$ cat config.mk
export PLATFORM = asap7
export DESIGN_NAME = scs8hd_scan_seq_flat
export DESIGN_NICKNAME = d
export VERILOG_FILES = /design/src/rtl/scs8hd_scan_seq_if.sv /design/src/rtl/scs8hd_scan_seq.sv /design/src/flat_wrapper.sv
export SDC_FILE = /design/constraint.sdc
export NUM_CORES = 1
export LEC_CHECK = 0
export BUFFER_PORTS_ARGS = -buffer_cell BUFx2_ASAP7_75t_R
export CAP_MARGIN = 20
export CORE_ASPECT_RATIO = 1.1
export CORE_MARGIN = 2
export CORE_UTILIZATION = 57
export CORNER = BC
export CTS_CLUSTER_DIAMETER = 40
export CTS_CLUSTER_SIZE = 24
export DETAILED_ROUTE_END_ITERATION = 16
export GPL_TIMING_DRIVEN = 0
export PLACE_DENSITY = 0.9
export SLEW_MARGIN = 0
export SYNTH_ARGS = -nofsm -noshare
export SYNTH_HDL_FRONTEND = slang
export SYNTH_SLANG_ARGS = --single-unit
$ cat constraint.sdc
# times in ps, capacitances in fF
create_clock -name CLK -period 230 [get_ports CLK]
set_input_delay 23 -clock CLK [delete_from_list [all_inputs] [get_ports CLK]]
set_output_delay 23 -clock CLK [all_outputs]
set_load 2 [all_outputs]
$ cat src/rtl/scs8hd_scan_seq_if.sv
// Scan-sequencer bus interface.
// Groups the pattern-source handshake and the scan-chain signals of
// scs8hd_scan_seq. CLK and RESET stay plain ports on the sequencer.
//   start   - request one pattern (pattern source -> sequencer)
//   pat     - load pattern, bit i for chain cell i
//   exp     - expected captured response, bit i for cell i
//   so      - Q of the last chain cell (chain -> sequencer)
//   sce     - scan enable to all cells (1 = shift)
//   scd     - scan data into cell 0
//   busy    - pattern in progress
//   done    - one-cycle pulse, resp/fail valid
//   resp    - unloaded response, bit i = value captured by cell i
//   fail    - resp differed from the latched expected data
//   err_cnt - saturating count of failing patterns
// master: pattern source / chain side.  slave: the sequencer.
interface scs8hd_scan_seq_if #(
    parameter int CHAIN_LEN = 8
);
    logic                 start;
    logic [CHAIN_LEN-1:0] pat;
    logic [CHAIN_LEN-1:0] exp;
    logic                 so;
    logic                 sce;
    logic                 scd;
    logic                 busy;
    logic                 done;
    logic [CHAIN_LEN-1:0] resp;
    logic                 fail;
    logic [7:0]           err_cnt;

    modport master (
        output start, pat, exp, so,
        input  sce, scd, busy, done, resp, fail, err_cnt
    );

    modport slave (
        input  start, pat, exp, so,
        output sce, scd, busy, done, resp, fail, err_cnt
    );
endinterface

$ cat src/rtl/scs8hd_scan_seq.sv
// Scan-chain sequencer.
// One accepted start runs a full pattern: N shift cycles loading pat
// (MSB first), one capture cycle with sce low, N unload cycles sampling
// so into resp (zero-filling scd), then a compare against exp.
// Ports:
//   CLK   - rising-edge clock, shared with the scan chain
//   RESET - asynchronous, active-high reset
//   bus   - scs8hd_scan_seq_if slave modport (see interface header)
// All outputs are driven directly from flops; sce is therefore glitch-free.
module scs8hd_scan_seq #(
    parameter int CHAIN_LEN = 8,
    parameter int CNT_W     = 6
) (
    input  logic                 CLK,
    input  logic                 RESET,
    scs8hd_scan_seq_if.slave     bus
);
    typedef enum logic [1:0] {
        IDLE,
        SHIFT,
        CAPTURE,
        UNLOAD
    } state_t;

    localparam logic [CNT_W-1:0] LAST = CNT_W'(CHAIN_LEN - 1);

    state_t               state;
    logic [CNT_W-1:0]     cnt;
    // Remaining pattern bits below the one currently on scd, MSB next.
    logic [CHAIN_LEN-2:0] pat_sh;
    logic [CHAIN_LEN-1:0] exp_q;
    logic                 sce_q;
    logic                 scd_q;
    logic                 busy_q;
    logic                 done_q;
    logic [CHAIN_LEN-1:0] resp_q;
    logic                 fail_q;
    logic [7:0]           err_q;
    logic [CHAIN_LEN-1:0] resp_nxt;

    // Samples shift in at the LSB; after N samples the first one (cell N-1)
    // has reached resp[N-1], giving bit i = cell i.
    always_comb begin
        resp_nxt = {resp_q[CHAIN_LEN-2:0], bus.so};
    end

    always_ff @(posedge CLK or posedge RESET) begin
        if (RESET) begin
            state  <= IDLE;
            cnt    <= '0;
            pat_sh <= '0;
            exp_q  <= '0;
            sce_q  <= 1'b0;
            scd_q  <= 1'b0;
            busy_q <= 1'b0;
            done_q <= 1'b0;
            resp_q <= '0;
            fail_q <= 1'b0;
            err_q  <= '0;
        end else begin
            done_q <= 1'b0;
            case (state)
                IDLE: begin
                    if (bus.start) begin
                        // First shift bit goes straight onto scd so it is
                        // present in the cycle after the accepting edge.
                        scd_q  <= bus.pat[CHAIN_LEN-1];
                        pat_sh <= bus.pat[CHAIN_LEN-2:0];
                        exp_q  <= bus.exp;
                        sce_q  <= 1'b1;
                        busy_q <= 1'b1;
                        resp_q <= '0;
                        cnt    <= '0;
                        state  <= SHIFT;
                    end
                end
                SHIFT: begin
                    if (cnt == LAST) begin
                        sce_q <= 1'b0;
                        scd_q <= 1'b0;
                        state <= CAPTURE;
                    end else begin
                        scd_q  <= pat_sh[CHAIN_LEN-2];
                        pat_sh <= pat_sh << 1;
                        cnt    <= cnt + CNT_W'(1);
                    end
                end
                CAPTURE: begin
                    sce_q <= 1'b1;
                    scd_q <= 1'b0;
                    cnt   <= '0;
                    state <= UNLOAD;
                end
                UNLOAD: begin
                    resp_q <= resp_nxt;
                    if (cnt == LAST) begin
                        state  <= IDLE;
                        sce_q  <= 1'b0;
                        busy_q <= 1'b0;
                        done_q <= 1'b1;
                        fail_q <= (resp_nxt != exp_q);
                        if ((resp_nxt != exp_q) && (err_q != 8'hFF)) begin
                            err_q <= err_q + 8'd1;
                        end
                    end else begin
                        cnt <= cnt + CNT_W'(1);
                    end
                end
                default: state <= IDLE;
            endcase
        end
    end

    assign bus.sce     = sce_q;
    assign bus.scd     = scd_q;
    assign bus.busy    = busy_q;
    assign bus.done    = done_q;
    assign bus.resp    = resp_q;
    assign bus.fail    = fail_q;
    assign bus.err_cnt = err_q;
endmodule

$ cat src/flat_wrapper.sv
// flat-port wrapper written by rule: the top's interface ports become plain ports
module scs8hd_scan_seq_flat 
#(
    parameter int CHAIN_LEN = 8,
    parameter int CNT_W     = 6
)
  (CLK, RESET, bus_start, bus_pat, bus_exp, bus_so, bus_sce, bus_scd, bus_busy, bus_done, bus_resp, bus_fail, bus_err_cnt);
  scs8hd_scan_seq_if #(.CHAIN_LEN(CHAIN_LEN)) bus_i ();
  input  logic CLK;
  input  logic RESET;
  input wire logic [$bits(bus_i.start)-1:0] bus_start;
  input wire logic [$bits(bus_i.pat)-1:0] bus_pat;
  input wire logic [$bits(bus_i.exp)-1:0] bus_exp;
  input wire logic [$bits(bus_i.so)-1:0] bus_so;
  output wire logic [$bits(bus_i.sce)-1:0] bus_sce;
  output wire logic [$bits(bus_i.scd)-1:0] bus_scd;
  output wire logic [$bits(bus_i.busy)-1:0] bus_busy;
  output wire logic [$bits(bus_i.done)-1:0] bus_done;
  output wire logic [$bits(bus_i.resp)-1:0] bus_resp;
  output wire logic [$bits(bus_i.fail)-1:0] bus_fail;
  output wire logic [$bits(bus_i.err_cnt)-1:0] bus_err_cnt;
  assign bus_i.start = bus_start;
  assign bus_i.pat = bus_pat;
  assign bus_i.exp = bus_exp;
  assign bus_i.so = bus_so;
  assign bus_sce = bus_i.sce;
  assign bus_scd = bus_i.scd;
  assign bus_busy = bus_i.busy;
  assign bus_done = bus_i.done;
  assign bus_resp = bus_i.resp;
  assign bus_fail = bus_i.fail;
  assign bus_err_cnt = bus_i.err_cnt;
  scs8hd_scan_seq #(.CHAIN_LEN(CHAIN_LEN), .CNT_W(CNT_W)) u_core (.CLK(CLK), .RESET(RESET), .bus(bus_i));
endmodule
# After elaboration in Yosys (flattened, before gate mapping)
# Index checks and enable logic that the tools add are counted.
[word_totals]
regBits = 44
input_bits = 20
output_inout_bits = 21
elab_cells = 62
[op_classes]
n_addsub = 2
n_eq_ne = 12
mux = 21
reduce_logical = 16
[op_table]
columns = ["op", "n"]
rows = [
  ["6-bit one-hot mux with 3 select lines", 1],
  ["8-bit one-hot mux with 2 select lines", 1],
  ["7-bit 2-to-1 mux", 2],
  ["7-bit one-hot mux with 2 select lines", 1],
  ["6-bit 2-to-1 mux", 2],
  ["2-bit AND reduction", 6],
  ["3-bit AND reduction", 4],
  ["8-bit by 1-bit adder with 8-bit output, second input constant", 1],
  ["8-bit 2-to-1 mux", 1],
  ["8-bit != test", 1],
  ["8-bit != test, second input constant", 1],
  ["2-bit one-hot mux with 4 select lines", 1],
  ["6-bit by 1-bit adder with 6-bit output, second input constant", 1],
  ["6-bit by 3-bit == test with 1-bit output, second input constant", 1],
  ["1-bit 2-to-1 mux", 6],
  ["2-bit 2-to-1 mux", 3],
  ["2-bit by 1-bit != test with 1-bit output, second input constant", 3],
  ["2-bit != test, second input constant", 3],
  ["1-bit one-hot mux with 3 select lines", 2],
  ["2-bit == test, second input constant", 2],
  ["2-bit nonzero test", 2],
  ["3-bit nonzero test", 1],
  ["2-bit by 1-bit == test with 1-bit output, second input constant", 1],
  ["2-bit zero test", 1],
  ["3 further kinds", 3],
]

# Depth between registers and ports, before layout
[depth]
ltp_word = 4
ltp_mapped = 7
mapped_depth_nobuf = 6

# Worst setup path after synthesis
# OpenSTA, ideal clock, no wires.
[synth_timing]
path_kind = "register to register"
startpoint = "register u_core.cnt[0]"
endpoint = "register u_core.err_q[3] (netlist: u_core.bus.err_cnt[3])"
setup_ps = 15.4
arrival_ps = 196.3
required_time_ps = 214.6
path_slack_ps = 18.4
path_stages_with_launch = 7
path_buffers = 0
synth_period_minus_slack_ps = 211.6
path_cell_list = "DFFASRHQNx1 OR3x2 OR3x2 INVx5 OA21x2 AND4x2 XNOR2x1"
[synth_between]
elab_chain_len = 2
[synth_rtl]
columns = ["element", "line_no", "text"]
rows = [
  ["start, declared", "scs8hd_scan_seq.sv:28", "logic [CNT_W-1:0] cnt;"],
  ["start signal, assigned", "scs8hd_scan_seq.sv:85", "cnt <= cnt + CNT_W'(1);"],
  ["start signal, assigned", "scs8hd_scan_seq.sv:106", "cnt <= cnt + CNT_W'(1);"],
  ["6-bit by 3-bit == test with 1-bit output", "scs8hd_scan_seq.sv:96", "if (cnt == LAST) begin"],
  ["3-bit AND reduction (no line)", "n/a", ""],
  ["end signal, assigned", "scs8hd_scan_seq.sv:103", "err_q <= err_q + 8'd1;"],
  ["end, declared", "scs8hd_scan_seq.sv:38", "logic [7:0] err_q;"],
]
# Every way passes these cells.
# A chain may end at the register's enable or synchronous reset.

# Worst setup path in the final report
[layout_timing]
startpoint = "register u_core.cnt[1]"
endpoint = "register u_core.err_q[3] (netlist: u_core.bus.err_cnt[3])"
# Same word-level chain as after synthesis.

==> flow_summary.json <==
{
  "min_period_over_period_pct": 95.9,
  "place.gp.congestion": 0.563,
  "wire_per_inst_um": 1.52,
  "max_stage_delay_ps": 46,
  "crit_path_end_kind": "flip-flop",
  "netlist.area_leader.share_pct": 50.8,
  "overflow": 0,
  "ant_nets": 0,
  "crit_arrival_ps": 247,
  "dp.cells": 348,
  "cp.required_ps": 256,
  "crit_path_max_fanout": 7,
  "p_leak_nw": 20.4,
  "cts_buffers": 5,
  "final_common_cell": "BUFx2",
  "start_kind": "flip-flop",
  "relSlewSlack_pct": 79.5,
  "cts_tree": "done",
  "nets": 332,
  "cts.clk_slew.worst_paths_ps": 27,
  "numPortBuffers": 40,
  "htree_levels": 2,
  "clock_latency_ps": 41,
  "syn2layout_area_growth_pct": 26.8,
  "hold_violations": 0,
  "yosysTopAreaCell": "DFFASRHQNx1",
  "fmax_ghz": 4.53,
  "pin_count": 41,
  "grt_max_degree": 21,
  "vias_per_cell": 5.78,
  "power_density_nw_per_um2": 34600,
  "ctsRootBufferMaster": "BUFx2",
  "initialDrtViolationCount": 41,
  "dieWidth_um": 11.2,
  "final_cell_mix": "BUFx2, DFFASRHQNx1, TIEHIx1, INVx1, NAND2x1",
  "fillers": 285,
  "syn_inst": 208,
  "core_um2": 53.5,
  "vias": 2126,
  "hold_class": "input pin to flip-flop",
  "routed_wl_um": 561,
  "worst_slew_pin_slew_ps": 65.7,
  "report.final.slew_viol_count": 0,
  "final.setup.tns_ps": 0,
  "clock_path_buffers": 2,
  "synth_seq_cells": 43,
  "rsz0062_at_grt": "false",
  "status": "finished, final reports clean",
  "drc": 0,
  "drv_cap": 0,
  "finalSetupViolCount": 0,
  "final_core_utilization_pct": 76.1,
  "cp_cell_sequence": "BUFx6f -> OR3x2 -> OR3x2 -> INVx5 -> OA21x2 -> AND4x2 -> XNOR2x1",
  "grtUsageTotal_pct": 5.39,
  "post_cts_resized": 0,
  "diodes": 0,
  "fin_crit_ps": 221,
  "syn_area_um2": 32.1,
  "detail_route.first_pass.iterations": 4,
  "layout-drive-gt1-share_pct": 39.4,
  "first_global_vias": 1990,
  "clock_skew_ps": 5.24,
  "rows": 28,
  "slowest_stage": "DFFASRHQNx1",
  "clock-sinks": 43,
  "instances_no_fill": 368,
  "vdd_ir_drop_max_mv": 6.89,
  "grt_pass1_wl_um": 938,
  "die-area_um2": 132,
  "synth_area_leaders": "DFFASRHQNx1, NAND2x1, INVx1",
  "seq_area_frac_synth_pct": 50.8,
  "yosys_warnings": 1,
  "die_h_um": 11.9,
  "cp_common_cell": "OR3x2",
  "synth.avg_cell_area_um2": 0.154,
  "critPathKind": "flip-flop to flip-flop",
  "dp_hpwl_um": 432,
  "start_util_pct": 60.0,
  "ys_types": 32
}
per-layer routing:
metal | vias up | wire length (um) | track usage [%]
M1 | 841 | - | -
M2 | 1141 | 205 | 11.3
M3 | 117 | 277 | 10.8
M4 | 27 | 49 | 2.26
M5 | 0 | 28 | 1.99
M6 | 0 | 0 | 0
M7 | - | 0 | 0
cell families after synthesis:
kind of cell	synth area share, %
AO/OA/AOI/OAI	16.9
XOR/XNOR	7.55
other	0.136
flip-flops	50.8
buffers and inverters	7.14
AND/OR/NAND/NOR	17.5
per-stage QoR:
stage               total power (W)  cell area, um2  setup WS, ps  hold slack (ps)
floorplan                   0.00113            33.9          18.4             23.1
global placement            0.00123            38.5          10.1             35.9
detailed placement          0.00124            38.9          9.41             36.5
CTS                         0.00140            40.5          5.22             3.06
global route                0.00145            40.7          3.88             3.38
finish                      0.00141            40.7          9.39             4.34
sequential cells by signal, indices dropped and copies added (netlist names):
register / count
u_core.bus.fail: 1
u_core.pat_sh: 7
u_core.bus.done: 1
u_core.cnt: 6
u_core.bus.scd: 1
u_core.exp_q: 8
u_core.state: 2
u_core.bus.err_cnt: 8
u_core.bus.resp: 8
u_core.bus.busy: 1
critical path: cells and delay by family, from the launching register on:
family / cells / cell delay, ps
flops: 1 / 46
compound gates: 1 / 22
buf+inv: 2 / 27
xor+xnor: 1 / 16
simple gates: 3 / 95
where the power goes:
part / switching (W) / total [W] / internal [W]
Sequential: 0.000118 / 0.000551 / 0.000433
Combinational: 0.000316 / 0.000692 / 0.000376
Clock: 0.0000870 / 0.000165 / 0.0000784
Total: 0.000521 / 0.00141 / 0.000887
synth_stat cells:
cell         instances
NOR2x1               5
AND4x2               2
OR5x1                1
BUFx2                7
OA22x2               1
NAND3x1              1
AOI21x1              7
TIEHIx1              1
OA211x2              9
NAND2x1             23
XNOR2x2              6
AND2x2               2
BUFx6f               1
XNOR2x1              1
AO32x1               1
OR4x1                2
OAI22x1             10
DFFASRHQNx1         43
INVx5                1
AND4x1               1
OR3x2                2
INVx1               35
OAI21x1              2
OR4x2                2
AO21x1               3
OR3x1                6
XOR2x2               8
AND3x1               4
NOR3x1               1
OR3x4                2
OA21x2              13
OR2x2                5
what timing repair did:
action / in CTS / in global routing
setup buffers: 0 / 2
endpoints found under the hold margin: 18 / 0
hold buffers: 11 / 0
endpoints found under the setup margin: 0 / 1
path summary, 6_finish.rpt:
kind / slack [ps] / cells after the start / from / end
worst max-delay path: 9 / 7 / u_core.cnt[1] / u_core.bus.err_cnt[3]
worst min-delay path: 4 / 4 / bus_pat[0] / u_core.pat_sh[0]
worst max register to register: 9 / 7 / u_core.cnt[1] / u_core.bus.err_cnt[3]
worst min register to register: 38 / 1 / u_core.bus.resp[0] / u_core.bus.resp[1]
max in group asynchronous: 154 / 5 / RESET / u_core.cnt[3]
min in group asynchronous: 6 / 3 / RESET / u_core.pat_sh[2]
cell type report:
class	count	area [um2]	share of cell area [%]
Timing Repair Buffer	55	4.36	10.7
Sequential cell	43	16.3	40.1
Inverter	36	1.63	4.01
Tie cell	43	1.88	4.62
Tap cell	56	1.63	4.01
Multi-Input combinational cell	120	13.4	33.0
Clock buffer	7	0.773	1.90
Buffer	8	0.656	1.61
(Power assumes the default switching activity.)
